===== src/rtl/muldiv_unit.sv =====
// muldiv_unit: RV32M multiply/divide, iterating one bit per cycle on operand magnitudes.
// Define MULDIV_FAST_MUL_EN for a single-cycle multiply path; division stays iterative.
module muldiv_unit (
    input  logic        clk,
    input  logic        rst_n,
    input  logic        start,
    input  logic [2:0]  op,
    input  logic [31:0] a,
    input  logic [31:0] b,
    input  logic        flush,
    output logic        busy,
    output logic        done,
    output logic [31:0] result
);
    typedef enum logic [1:0] {
        IDLE = 2'd0,
        CALC = 2'd1,
        DONE = 2'd2
    } state_t;

    function automatic logic [31:0] neg32(input logic [31:0] v, input logic en);
        return en ? (~v + 32'd1) : v;
    endfunction

    function automatic logic [63:0] neg64(input logic [63:0] v, input logic en);
        return en ? (~v + 64'd1) : v;
    endfunction

    state_t      state_r;
    logic        busy_r;
    logic        done_r;
    logic [31:0] result_r;
    logic [5:0]  cnt_r;
    logic [2:0]  op_r;
    logic [63:0] acc_r;
    logic [31:0] dvs_r;
    logic        neg_a_r;
    logic        neg_b_r;
    logic        b_zero_r;

    logic        accept_s;
    logic        sa_s;
    logic        sb_s;
    logic        neg_a_s;
    logic        neg_b_s;
    logic [31:0] mag_a_s;
    logic [31:0] mag_b_s;
    logic [32:0] mul_sum_s;
    logic [32:0] div_rs_s;
    logic [32:0] div_diff_s;
    logic [63:0] acc_next_s;
    logic [63:0] prod_fix_s;
    logic [31:0] quo_s;
    logic [31:0] rem_s;
    logic [31:0] fix_result_s;
    logic        fast_s;
    logic        last_s;

`ifdef MULDIV_FAST_MUL_EN
    logic [31:0] a_raw_r;
    logic [31:0] b_raw_r;
    logic [63:0] a_ext_s;
    logic [63:0] b_ext_s;
    logic [63:0] fast_prod_s;

    // 33x33 signed product, operands sign-extended to 64 bits
    always_comb begin
        a_ext_s     = {{32{neg_a_r}}, a_raw_r};
        b_ext_s     = {{32{neg_b_r}}, b_raw_r};
        fast_prod_s = $signed(a_ext_s) * $signed(b_ext_s);
        fast_s      = ~op_r[2];
        prod_fix_s  = fast_s ? fast_prod_s : neg64(acc_r, neg_a_r ^ neg_b_r);
    end
`else
    // Iterative product only; sign applied to the magnitude result
    always_comb begin
        fast_s     = 1'b0;
        prod_fix_s = neg64(acc_r, neg_a_r ^ neg_b_r);
    end
`endif

    // Accept qualification and operand magnitudes
    always_comb begin
        accept_s = (state_r == IDLE) && start && !flush;
        sa_s     = op[2] ? ~op[0] : (op[1:0] != 2'b11);
        sb_s     = op[2] ? ~op[0] : ~op[1];
        neg_a_s  = sa_s & a[31];
        neg_b_s  = sb_s & b[31];
        mag_a_s  = neg32(a, neg_a_s);
        mag_b_s  = neg32(b, neg_b_s);
    end

    // One shift-add (multiply) or restoring-subtract (divide) step
    always_comb begin
        mul_sum_s  = {1'b0, acc_r[63:32]} + (acc_r[0] ? {1'b0, dvs_r} : 33'd0);
        div_rs_s   = {acc_r[63:32], acc_r[31]};
        div_diff_s = div_rs_s - {1'b0, dvs_r};
        if (!op_r[2]) begin
            acc_next_s = {mul_sum_s, acc_r[31:1]};
        end else if (!div_diff_s[32]) begin
            acc_next_s = {div_diff_s[31:0], acc_r[30:0], 1'b1};
        end else begin
            acc_next_s = {div_rs_s[31:0], acc_r[30:0], 1'b0};
        end
    end

    // Sign fix-up and result selection; divide by zero forces an all-ones quotient
    always_comb begin
        last_s = fast_s || (cnt_r == 6'd32);
        quo_s  = b_zero_r ? 32'hFFFF_FFFF : neg32(acc_r[31:0], neg_a_r ^ neg_b_r);
        rem_s  = neg32(acc_r[63:32], neg_a_r);
        case (op_r)
            3'b000:                 fix_result_s = prod_fix_s[31:0];
            3'b001, 3'b010, 3'b011: fix_result_s = prod_fix_s[63:32];
            3'b100, 3'b101:         fix_result_s = quo_s;
            3'b110, 3'b111:         fix_result_s = rem_s;
            default:                fix_result_s = 32'd0;
        endcase
    end

    // Control FSM with registered outputs and datapath registers
    always_ff @(posedge clk or negedge rst_n) begin
        if (!rst_n) begin
            state_r  <= IDLE;
            busy_r   <= 1'b0;
            done_r   <= 1'b0;
            result_r <= 32'd0;
            cnt_r    <= 6'd0;
            op_r     <= 3'd0;
            acc_r    <= 64'd0;
            dvs_r    <= 32'd0;
            neg_a_r  <= 1'b0;
            neg_b_r  <= 1'b0;
            b_zero_r <= 1'b0;
`ifdef MULDIV_FAST_MUL_EN
            a_raw_r  <= 32'd0;
            b_raw_r  <= 32'd0;
`endif
        end else begin
            case (state_r)
                IDLE: begin
                    done_r <= 1'b0;
                    if (accept_s) begin
                        state_r  <= CALC;
                        busy_r   <= 1'b1;
                        cnt_r    <= 6'd0;
                        op_r     <= op;
                        acc_r    <= {32'd0, mag_a_s};
                        dvs_r    <= mag_b_s;
                        neg_a_r  <= neg_a_s;
                        neg_b_r  <= neg_b_s;
                        b_zero_r <= (b == 32'd0);
`ifdef MULDIV_FAST_MUL_EN
                        a_raw_r  <= a;
                        b_raw_r  <= b;
`endif
                    end
                end
                CALC: begin
                    if (flush) begin
                        state_r <= IDLE;
                        busy_r  <= 1'b0;
                    end else if (last_s) begin
                        state_r  <= DONE;
                        done_r   <= 1'b1;
                        result_r <= fix_result_s;
                    end else begin
                        acc_r <= acc_next_s;
                        cnt_r <= cnt_r + 6'd1;
                    end
                end
                DONE: begin
                    state_r <= IDLE;
                    busy_r  <= 1'b0;
                    done_r  <= 1'b0;
                end
                default: begin
                    state_r <= IDLE;
                    busy_r  <= 1'b0;
                    done_r  <= 1'b0;
                end
            endcase
        end
    end

    assign busy   = busy_r;
    assign done   = done_r;
    assign result = result_r;
endmodule


===== config.mk =====
export PLATFORM = asap7
export DESIGN_NAME = muldiv_unit
export DESIGN_NICKNAME = d
export VERILOG_FILES = /design/src/rtl/muldiv_unit.sv
export SDC_FILE = /design/constraint.sdc
export NUM_CORES = 1
export LEC_CHECK = 0
export BUFFER_PORTS_ARGS = -buffer_cell BUFx3_ASAP7_75t_R
export CAP_MARGIN = 25
export CORE_AREA = 1 1 22.6 22.8
export CORNER = TC
export DETAILED_ROUTE_END_ITERATION = 16
export DIE_AREA = 0 0 23.6 23.8
export GPL_TIMING_DRIVEN = 0
export HOLD_SLACK_MARGIN = 10.0
export PLACE_DENSITY = 0.84
export SKIP_LAST_GASP = 1
export SYNTH_ARGS = -nofsm -noshare
export SYNTH_HDL_FRONTEND = slang
export SYNTH_SLANG_ARGS = --single-unit

===== constraint.sdc =====
# times in ps, capacitances in fF
create_clock -name clk -period 667 [get_ports clk]
set_input_delay 133.4 -clock clk [delete_from_list [all_inputs] [get_ports clk]]
set_output_delay 133.4 -clock clk [all_outputs]
set_load 0.5 [all_outputs]

==> out/results.tsv, run 1 <==
stage	metric	value	unit
outcome	status	finished, final reports clean	
pwr	p_switching	1190	uW
worst_setup_path	slowest_stage	DFFASRHQNx1	
worst_setup_path	worstSetupPathType	reg -> reg	
placed_design	port_buffers	103	
sta	slew_viol_final	0	
floorplanning	rows	80	
placed_design	hpwl	5820	um
sta	fin_skew	8.09	ps
cts	root_buffer	BUFx8	
flow_run	maxCapViolCount	0	
detailed_routing	post_drt_via_cell_ratio	8.74	
worst_setup_path	path_buf_inv	3	
synth	synthDominantCellAreaShare	21.5	%
synth	yosys_warnings	1	
detailed_routing	vias	21900	
worst_setup_path	crit_family	compound AO/OA/AOI/OAI gates	
hold_path	whs_path_depth	1	
cts	clk_latency	84	ps
synth	synth_xor_area_share	18.3	%
floorplanning	dieArea	562	um2
sta	finalCriticalPeriod	612	ps
synth	synth_cell_types	42	
worst_setup_path	critPathCaptureType	flop	
cells_and_area	nets	2401	
pwr	clkPwrFrac	12.2	%
detailed_routing	drc	0	
detailed_routing	wl_per_cell	2.90	um
global_routing	use_m3	31.6	%
global_routing	grt.busiest_layer	M2	
sta	setup_viol	0	
worst_setup_path	worstPathArrival	673	ps
synth	ys_seq_area_share	21.5	%
detailed_routing	drtIter0Drc	697	
pwr	ir_drop	4.19	mV
worst_setup_path	crit_path_start_kind	flop	
global_routing	first_global_vias	19200	
synth	synth.most_common_cell	AO21x1	
sta	tightest_slew	157	ps
floorplanning	core	465	um2
cells_and_area	antenna_cells	0	
synth	syn_inst	2064	
floorplanning	chipHeight	23.8	um
synth	yosysTopAreaCell	DFFASRHQNx1	
cells_and_area	final_cell_area	283	um2
worst_setup_path	critPathRequiredTime	728	ps
pwr	combPwrFrac	72.5	%
global_routing	gr-usage-m2	34.0	%
sta	hold_viol	0	
floorplanning	dieWidth	23.6	um
sta	rsz0062_at_grt	no	
worst_setup_path	r2r_cells	15	
floorplanning	io_pins	105	
sta	relSlewSlack	50.8	%
cts	cts_htree_levels	4	
cts	clkTransAtPathRegs	14	ps
global_routing	grt_max_degree	59	
sta	max_freq	1630	MHz
synth	synthTopCellsByArea	DFFASRHQNx1, XNOR2x2, AO21x1, OA21x2, BUFx2	
cts	cts_tree	built	
placed_design	gp_congestion	0.692	
synth	synth_fa_ha_area_share	2.13	%
hold_path	hold_path_class	reg -> reg	
cts	numCtsBuffers	17	
synth	synthTopCellsByCount	AO21x1, XNOR2x2, OA21x2, BUFx2, DFFASRHQNx1	
synth	ys_ff_latch	144	
global_routing	m4_usage	4.83	%
pwr	power	2780	uW
cts	clockBufferDepth	2	
synth	synth_comb_area_leader	compound AO/OA/AOI/OAI gates	
pwr	seq_power_share	15.3	%
detailed_routing	dr.pass1.iters	7	
placed_design	place_area	274	um2
detailed_routing	wl	7260	um
pwr	leakage	0.223	uW
pwr	powerDensity	9820	nW/um2
floorplanning	start_util	54.5	%
worst_setup_path	worst-path-max-fanout	46	
global_routing	gr-total-overflow	0	
worst_setup_path	cp.depth	15	
worst_setup_path	worst_path_most_repeated_cell	AO21x1	
synth	synth_compound_area_share	29.5	%
sta	period_share	91.8	%
detailed_routing	ant_nets	0	
synth	ys.flop_type	DFFASRHQNx1	
worst_setup_path	crit_chain	BUFx2 > BUFx5 > BUFx3 > OR3x1 > FAx1 > OA21x2 > OAI21x1 > AO21x1 > AO21x1 > OA21x2 > OA22x2 > OA22x2 > XNOR2x2 > AO32x1 > AO21x1	
pwr	p_sw_share	42.8	%
cells_and_area	synthToLayoutAreaGrowth	11.5	%
synth	syn_area	253	um2
pwr	internal-power	1590	uW
cells_and_area	drive_above_1_share	45.1	%
worst_setup_path	cp_slowest_stage_delay	54	ps
global_routing	grt_pass1_wl	10700	um
synth	yosys.area_share.simple	21.4	%
global_routing	grt_use_total	15.3	%
cts	clock_sinks	144	
synth	async_reset_ff_share	100	%
synth	avgSynthCellArea	0.123	um2
-- cells in the final DEF (no fill, tap or decap), drive strengths merged, types with 34 or more instances in the layout --
cell type  instances
OR2               52
MAJ               38
AND2             119
AO21             250
OA21             174
INV              146
AND3              75
AO221             45
BUF              286
AOI21             44
XNOR2            241
TIEHI            144
OAI21             34
NOR2              83
DFFASRHQN        144
NAND2             92
XOR2              48
OR3               75
OA211             61
-- power groups by stage --
stage | Combinational, uW | Sequential (uW) | Clock, uW
2_1_floorplan | 1700 | 414 | 0
3_3_place_gp | 1950 | 427 | 0
3_5_place_dp | 1970 | 429 | 0
4_1_cts | 1980 | 425 | 339
5_1_grt | 2060 | 430 | 348
6_report | 2010 | 426 | 338
-- metal layers --
metal	routed length (um)	vias to the layer above	share of wire, %
M1	-	7651	-
M6	29	0	0.40
M7	0	-	0
M3	3550	2239	49
M5	269	14	3.7
M4	1210	244	17
M2	2200	11700	30
-- final cells by class --
class,instances,area (um2)
multi-input combinational,1615,181
sequential,144,54.6
inverter,140,6.15
fill,2349,183
buffer,160,11.7
clock buffer,20,5.92
timing repair buffer,106,9.99
tie,144,6.30
clock inverter,12,2.61
tap,160,4.67
-- repair_timing --
action                                  CTS  global route
pin swaps                                 1             0
gates resized for setup                   5             0
endpoints found under the setup margin   14             2
setup buffers                             1             0
hold buffers                              0             0
-- logic make-up (layout without fill, tap and decap cells) --
| group | after synthesis | in the layout |
|---|---|---|
| AO/OA/AOI/OAI | 691 | 691 |
| AND/OR/NAND/NOR | 595 | 595 |
| buffers and inverters | 304 | 438 |
| XOR/XNOR | 289 | 289 |
| flip-flops | 144 | 144 |
| adder cells (fa/ha/maj) | 40 | 40 |
| other | 1 | 144 |
-- metrics by stage --
stage	hold WS (ps)	cells	setup TNS, ps	util, %	setup slack (ps)
floorplan	55.1	2207	0	-	6.24
global placement	58.8	2470	-782	58.8	-91.7
detailed placement	59.3	2472	-866	58.9	-97.6
CTS	59.0	2502	0	60.8	18.1
global route	61.6	2501	0	60.7	36.9
finish	58.8	2501	0	60.7	54.5
-- worst reg2reg max path: stages (launching register included) --
cell and delay (ps):
DFFASRHQNx1 54, BUFx2 33, BUFx5 54, BUFx3 61, OR3x1 45, FAx1 49
OA21x2 40, OAI21x1 16, AO21x1 32, AO21x1 35, OA21x2 34, OA22x2 31
OA22x2 31, XNOR2x2 30, AO32x1 27, AO21x1 19
-- registers in the layout, summed over array words and instances, names as in the netlist --
register and cells:
result 32, b_zero_r 1, state_r 2, done 1, busy 1, op_r 3
neg_b_r 1, acc_r 64, cnt_r 6, neg_a_r 1, dvs_r 32
-- worst paths after layout --
kind,from,end,slack (ps)
setup / recovery,acc_r[0]$_DFFE_PN0P_,acc_r[59]$_DFFE_PN0P_,55
hold reg to reg,result[1]$_DFFE_PN0P_,result[1]$_DFFE_PN0P_,59
hold / removal,result[1]$_DFFE_PN0P_,result[1]$_DFFE_PN0P_,59
setup reg to reg,acc_r[0]$_DFFE_PN0P_,acc_r[59]$_DFFE_PN0P_,55
max in group asynchronous,rst_n,result[30]$_DFFE_PN0P_,450
min in group asynchronous,rst_n,cnt_r[3]$_DFFE_PN0P_,62
No activity file was read; power rests on OpenSTA's default activity.
==> run 2, diff against run 1 <==
--- a/config.mk
+++ b/config.mk
@@ -7,10 +7,10 @@
 export LEC_CHECK = 0
 export BUFFER_PORTS_ARGS = -buffer_cell BUFx3_ASAP7_75t_R
 export CAP_MARGIN = 25
-export CORE_AREA = 1 1 22.6 22.8
+export CORE_AREA = 3 3 24.6 24.8
 export CORNER = TC
 export DETAILED_ROUTE_END_ITERATION = 16
-export DIE_AREA = 0 0 23.6 23.8
+export DIE_AREA = 0 0 27.6 27.8
 export GPL_TIMING_DRIVEN = 0
 export HOLD_SLACK_MARGIN = 10.0
 export PLACE_DENSITY = 0.84
==> out/results.tsv, run 2 (synthesis gave the netlist of run 1 again) <==
stage	metric	value	unit	change
worst_setup_path	worst-path-max-fanout	46		unchanged
floorplanning	core	460	um2	-1.3%
detailed_routing	vias	22100		+0.86%
pwr	powerDensity	9820	nW/um2	about the same
detailed_routing	dr_wl_m3	3580	um	+0.87%
sta	hold_viol	0		unchanged
cells_and_area	synthToLayoutAreaGrowth	11.3	%	
cells_and_area	multi_input_area	181	um2	unchanged
outcome	status	finished, final reports clean		
cts	clockBufferDepth	2		unchanged
worst_setup_path	critPathRequiredTime	727	ps	about the same
floorplanning	rows	79		-1.3%
floorplanning	chipHeight	27.8	um	+17%
floorplanning	dieWidth	27.6	um	+17%
sta	rsz0062_at_grt	no		
sta	fin_setup_tns	0	ps	unchanged
detailed_routing	wl_per_cell	2.97	um	+2.2%
cells_and_area	largest_reg_flops	64		unchanged
cells_and_area	nets	2401		unchanged
cts	cts_htree_levels	4		unchanged
detailed_routing	wl_m2	2240	um	+1.8%
sta	period_share	91.2	%	-0.65 points
global_routing	first_global_vias	19000		-0.95%
cts	cts_hold_buf	0		unchanged
cells_and_area	antenna_cells	0		unchanged
detailed_routing	top_layer_used	M7		
sta	finalCriticalPeriod	608	ps	-4.30 ps
global_routing	gr-total-overflow	0		unchanged
cts	numCtsBuffers	17		unchanged
cells_and_area	drive_above_1_share	45.1	%	unchanged
cells_and_area	regMostFlops	acc_r		
worst_setup_path	worstPathArrival	668	ps	-6 ps
floorplanning	start_util	55.2	%	+0.69 points
cts	clkTransAtPathRegs	14	ps	about the same
worst_setup_path	worstSetupPathType	reg -> reg		
sta	setup_viol	0		unchanged
sta	tightest_slew	149	ps	-8.77 ps
detailed_routing	wl	7410	um	+2.2%
worst_setup_path	crit_path_start_kind	flop		
sta	hold_slack	60.6	ps	+1.86 ps
detailed_routing	post_drt_via_cell_ratio	8.83		+0.95%
cts	clk_latency	86	ps	+2 ps
cts	root_buffer	BUFx8		
floorplanning	dieArea	767	um2	+37%
cts	cts_tree	built		
global_routing	grt_use_total	11.2	%	-4.1 points
cells_and_area	instances_no_fill	2499		-0.080%
floorplanning	io_pins	105		unchanged
placed_design	hpwl	6000	um	+3.1%
cells_and_area	seqCellArea	54.6	um2	unchanged
detailed_routing	drc	0		unchanged
detailed_routing	ant_nets	0		unchanged
cells_and_area	fill_cells	2400		+2.2%
global_routing	grt_pass1_wl	10900	um	+1.3%
cells_and_area	mostFrequentLayoutCells	AO21x1, XNOR2x2, OA21x2		
cells_and_area	layout.cells.most_common	AO21x1		
pwr	ir_drop	4.72	mV	+13%
pwr	leakage	0.223	uW	about the same
hold_path	hold_path_class	reg -> reg		
global_routing	grt_max_degree	61		+3.4%
sta	relSlewSlack	53.6	%	+2.7 points
worst_setup_path	critPathCaptureType	flop		
detailed_routing	dr.pass1.iters	4		-3
placed_design	gp_congestion	0.672		-2.9%
placed_design	dp_cells	2470		-0.081%
sta	slew_viol_final	0		unchanged
flow_run	maxCapViolCount	0		unchanged
sta	max_freq	1640	MHz	+0.71%
cts	clock_sinks	144		unchanged
detailed_routing	dr_wl_m4	1260	um	+4.7%
detailed_routing	drtIter0Drc	642		-7.9%
placed_design	port_buffers	103		unchanged
sta	fin_skew	11.4	ps	+3.33 ps
==> run 2: cell count changes in the layout (fill, tap and decap cells not counted) <==
cell          before  now
INVx8              0    1
BUFx10             3    2
INVx4              1    2
INVx3              0    1
CKINVDCx5p33       4    2
==> run 2: layer usage <==
layer  vias up  track usage, %
M7           -               0
M6           4               0
M5          22            3.41
M4         233            3.90
M3        2175            22.7
M2       12000            24.4
M1        7651               -
==> run 2: layout make-up <==
cell class | count | share of cell area (%)
Clock buffer | 19 | 2.03
Buffer | 160 | 4.16
Timing Repair Buffer | 106 | 3.54
Multi-Input combinational cell | 1615 | 64.1
Clock inverter | 13 | 0.806
Inverter | 140 | 2.18
Tap cell | 158 | 1.63
Sequential cell | 144 | 19.4
Tie cell | 144 | 2.23
==> run 2: power by group <==
part / internal, uW / leakage (uW) / switching, uW / total [uW]
Combinational: 1040 / 0.187 / 975 / 2010
Clock: 195 / 0.0109 / 137 / 332
Sequential: 349 / 0.0251 / 76.1 / 425
Total: 1580 / 0.223 / 1190 / 2770
==> run 2: repair_timing <==
item	4_1_cts	5_1_grt
setup buffers	1	0
setup endpoints to repair	14	2
gates resized for setup	5	0
pin swaps	1	0
gates cloned	0	0
==> run 2: critical path: stages (launching register included) <==
cell and delay [ps]:
DFFASRHQNx1 54, BUFx2 33, BUFx5 51, BUFx3 50, OR3x1 41, FAx1 47, OA21x2 39, OAI21x1 16
AO21x1 32, AO21x1 35, OA21x2 33, OA22x2 31, OA22x2 31, XNOR2x2 29, AO32x1 26, AO21x1 18
==> run 2: worst paths after layout <==
kind	start	endpoint	slack, ps	cells after the start
worst max-delay path	acc_r[0]$_DFFE_PN0P_	acc_r[59]$_DFFE_PN0P_	59	15
worst min-delay path	result[1]$_DFFE_PN0P_	result[1]$_DFFE_PN0P_	61	1
worst max register to register	acc_r[0]$_DFFE_PN0P_	acc_r[59]$_DFFE_PN0P_	59	15
worst min register to register	result[1]$_DFFE_PN0P_	result[1]$_DFFE_PN0P_	61	1
max in group asynchronous	rst_n	acc_r[10]$_DFFE_PN0P_	428	3
min in group asynchronous	rst_n	dvs_r[30]$_DFFE_PN0P_	64	1
==> run 2: metrics by stage <==
step	setup WS [ps]	area [um2]	utilization, %	power [uW]
floorplan	6.24	260	-	2120
global placement	-91.0	273	59.5	2380
detailed placement	-96.7	274	59.7	2400
CTS	16.4	282	61.4	2740
global route	35.4	282	61.4	2840
finish	58.8	282	61.4	2770
==> run 3, diff against run 2 <==
--- a/config.mk
+++ b/config.mk
@@ -7,13 +7,13 @@
 export LEC_CHECK = 0
 export BUFFER_PORTS_ARGS = -buffer_cell BUFx3_ASAP7_75t_R
 export CAP_MARGIN = 25
-export CORE_AREA = 3 3 24.6 24.8
+export CORE_AREA = 3 3 30.1 30.3
 export CORNER = TC
 export DETAILED_ROUTE_END_ITERATION = 16
-export DIE_AREA = 0 0 27.6 27.8
+export DIE_AREA = 0 0 33.1 33.3
 export GPL_TIMING_DRIVEN = 0
 export HOLD_SLACK_MARGIN = 10.0
-export PLACE_DENSITY = 0.84
+export PLACE_DENSITY = 0.61
 export SKIP_LAST_GASP = 1
 export SYNTH_ARGS = -nofsm -noshare
 export SYNTH_HDL_FRONTEND = slang
==> out/results.tsv, run 3 (synthesis gave the netlist of run 1 again) <==
stage	metric	value	unit	change
cells_and_area	synthToLayoutAreaGrowth	12.1	%	
sta	finalCriticalPeriod	619	ps	+10.9 ps
worst_setup_path	critPathLaunch	acc_r[31]$_DFFE_PN0P_		
pwr	p_switching	1190	uW	+0.55%
pwr	combPwrFrac	73.1	%	+0.4 points
global_routing	grt.busiest_layer	M2		
sta	slew_viol_final	0		unchanged
sta	fin_skew	9.83	ps	-1.58 ps
global_routing	first_global_vias	18800		-1.1%
cts	clock_sinks	144		unchanged
worst_setup_path	critPathCaptureType	flop		
placed_design	place_area	277	um2	+1.1%
placed_design	dpl_worst_slack	-107	ps	-10.4 ps
placed_design	port_buffers	103		unchanged
detailed_routing	ant_nets	0		unchanged
cells_and_area	utilization	38.9	%	-22 points
cts	clockBufferDepth	2		unchanged
floorplanning	core	730	um2	+59%
pwr	p_sw_share	43.1	%	+0.17 points
cells_and_area	mostFrequentLayoutCells	AO21x1, XNOR2x2, OA21x2		
floorplanning	io_pins	105		unchanged
placed_design	gp_congestion	0.660		-1.8%
pwr	seq_power_share	15.3	%	about the same
sta	hold_viol	0		unchanged
sta	max_freq	1620	MHz	-1.8%
global_routing	gr-total-overflow	0		unchanged
cells_and_area	seqCellArea	54.6	um2	unchanged
sta	hold_slack	57.4	ps	-3.29 ps
cts	clk_latency	87	ps	about the same
sta	fin_ws	48.0	ps	-10.9 ps
detailed_routing	wl_per_cell	3.15	um	+6.2%
worst_setup_path	r2r_cells	14		-1
worst_setup_path	crit_chain	AND2x2 > FAx1 > AO21x1 > AOI211x1 > OR2x2 > OA21x2 > OA21x2 > AO221x1 > OR2x2 > BUFx2 > BUFx2 > OA211x2 > AO21x1 > OAI21x1		
worst_setup_path	crit_path_start_kind	flop		
cts	numCtsBuffers	17		unchanged
sta	period_share	92.8	%	+1.6 points
cts	cts_hold_buf	0		unchanged
sta	rsz0062_at_grt	no		
pwr	powerDensity	9770	nW/um2	-0.53%
pwr	ir_drop	4.24	mV	-10%
floorplanning	rows	100		+27%
cts	root_buffer	BUFx8		
worst_setup_path	r2r_slack	48	ps	-11 ps
cells_and_area	layout.cells.most_common	AO21x1		
worst_setup_path	worstSetupPathType	reg -> reg		
worst_setup_path	r2r_end	acc_r[53]$_DFFE_PN0P_		
cts	cts_htree_levels	4		unchanged
cells_and_area	regMostFlops	acc_r		
worst_setup_path	worstPathArrival	677	ps	+10 ps
cells_and_area	multi_input_area	181	um2	unchanged
cells_and_area	drive_above_1_share	45.1	%	unchanged
detailed_routing	drtIter0Drc	425		-34%
worst_setup_path	cp.depth	14		-1
global_routing	gr-usage-m2	19.6	%	-4.8 points
worst_setup_path	cp_slowest_stage_delay	91	ps	+37 ps
cts	cts_tree	built		
cells_and_area	antenna_cells	0		unchanged
worst_setup_path	critPathRequiredTime	725	ps	about the same
worst_setup_path	slowest_stage	DFFASRHQNx1		
detailed_routing	wl	8160	um	+10%
global_routing	grt_use_total	8.61	%	-2.6 points
worst_setup_path	crit_family	compound AO/OA/AOI/OAI gates		
detailed_routing	dr.pass1.iters	7		+3
detailed_routing	vias	21600		-2.0%
floorplanning	dieArea	1100	um2	+44%
worst_setup_path	r2r-start	acc_r[31]$_DFFE_PN0P_		
cells_and_area	final_cell_area	284	um2	+0.70%
detailed_routing	drc	0		unchanged
worst_setup_path	worst-path-max-fanout	10		-78%
pwr	leakage	0.223	uW	about the same
cells_and_area	largest_reg_flops	64		unchanged
sta	relSlewSlack	60.3	%	+6.8 points
cells_and_area	nets	2402		+0.042%
global_routing	use_m3	17.1	%	-5.7 points
floorplanning	chipHeight	33.3	um	+20%
worst_setup_path	path_buf_inv	2		-1
worst_setup_path	crit_end	acc_r[53]$_DFFE_PN0P_		
placed_design	hpwl	6670	um	+11%
pwr	internal-power	1580	uW	-0.13%
global_routing	grt_max_degree	55		-9.8%
floorplanning	dieWidth	33.1	um	+20%
floorplanning	start_util	34.7	%	-20 points
hold_path	hold_path_class	in -> async		
outcome	status	finished, final reports clean		
pwr	clkPwrFrac	11.6	%	-0.4 points
flow_run	maxCapViolCount	0		unchanged
global_routing	grt_pass1_wl	11700	um	+7.7%
sta	setup_viol	0		unchanged
sta	tightest_slew	127	ps	-21.7 ps
global_routing	m4_usage	2.82	%	-1.1 points
cells_and_area	fill_cells	3800		+58%
detailed_routing	post_drt_via_cell_ratio	8.34		-5.5%
cts	clkTransAtPathRegs	14	ps	about the same
sta	fin_setup_tns	0	ps	unchanged
[run 3: worst register-to-register path, stage by stage (launching register included)]
cell and delay, ps:
DFFASRHQNx1 91, AND2x2 42, FAx1 31, AO21x1 31, AOI211x1 31, OR2x2 41
OA21x2 37, OA21x2 33, AO221x1 54, OR2x2 37, BUFx2 34, BUFx2 45
OA211x2 46, AO21x1 24, OAI21x1 13
[run 3: what timing repair did]
action                     in CTS  in global routing
resized for setup               5                  0
setup endpoints to repair      14                  3
pin swaps                       1                  0
setup buffers                   1                  0
cloned                          0                  0
[run 3: final cells by class]
cell class / count / area share (%)
multi-input cells: 1615 / 63.6
plain buffers: 160 / 4.13
tie cells: 144 / 2.22
clock inverters: 10 / 0.344
clock buffers: 21 / 2.05
repair buffers: 107 / 3.67
inverters: 140 / 2.17
flip-flops and latches: 144 / 19.2
well taps: 251 / 2.58
[run 3: per-layer routing]
metal	vias to the layer above	wire [um]
M7	-	5
M6	2	6
M5	6	272
M4	170	961
M3	1519	3900
M2	12300	3010
M1	7652	-
[run 3: worst min-delay path by stage]
stage                                        end  cells after the start
final                       cnt_r[5]$_DFFE_PN0P_                      1
after global routing        cnt_r[5]$_DFFE_PN0P_                      1
after CTS                   cnt_r[5]$_DFFE_PN0P_                      1
after detailed placement   result[1]$_DFFE_PN0P_                      1
after global placement     result[1]$_DFFE_PN0P_                      1
after floorplan           result[16]$_DFFE_PN0P_                      1
[run 3: per-stage QoR]
stage	cells	power (uW)
final	2592	2770
after global routing	2592	2850
after CTS	2593	2750
after detailed placement	2564	2430
after global placement	2561	2420
after floorplan	2207	2120
[run 3: power by group through the flow]
stage | combinational, uW | sequential (uW) | clock (uW)
2_1_floorplan | 1700 | 414 | 0
3_3_place_gp | 1990 | 429 | 0
3_5_place_dp | 2000 | 430 | 0
4_1_cts | 2010 | 425 | 324
5_1_grt | 2090 | 431 | 334
6_report | 2030 | 426 | 322
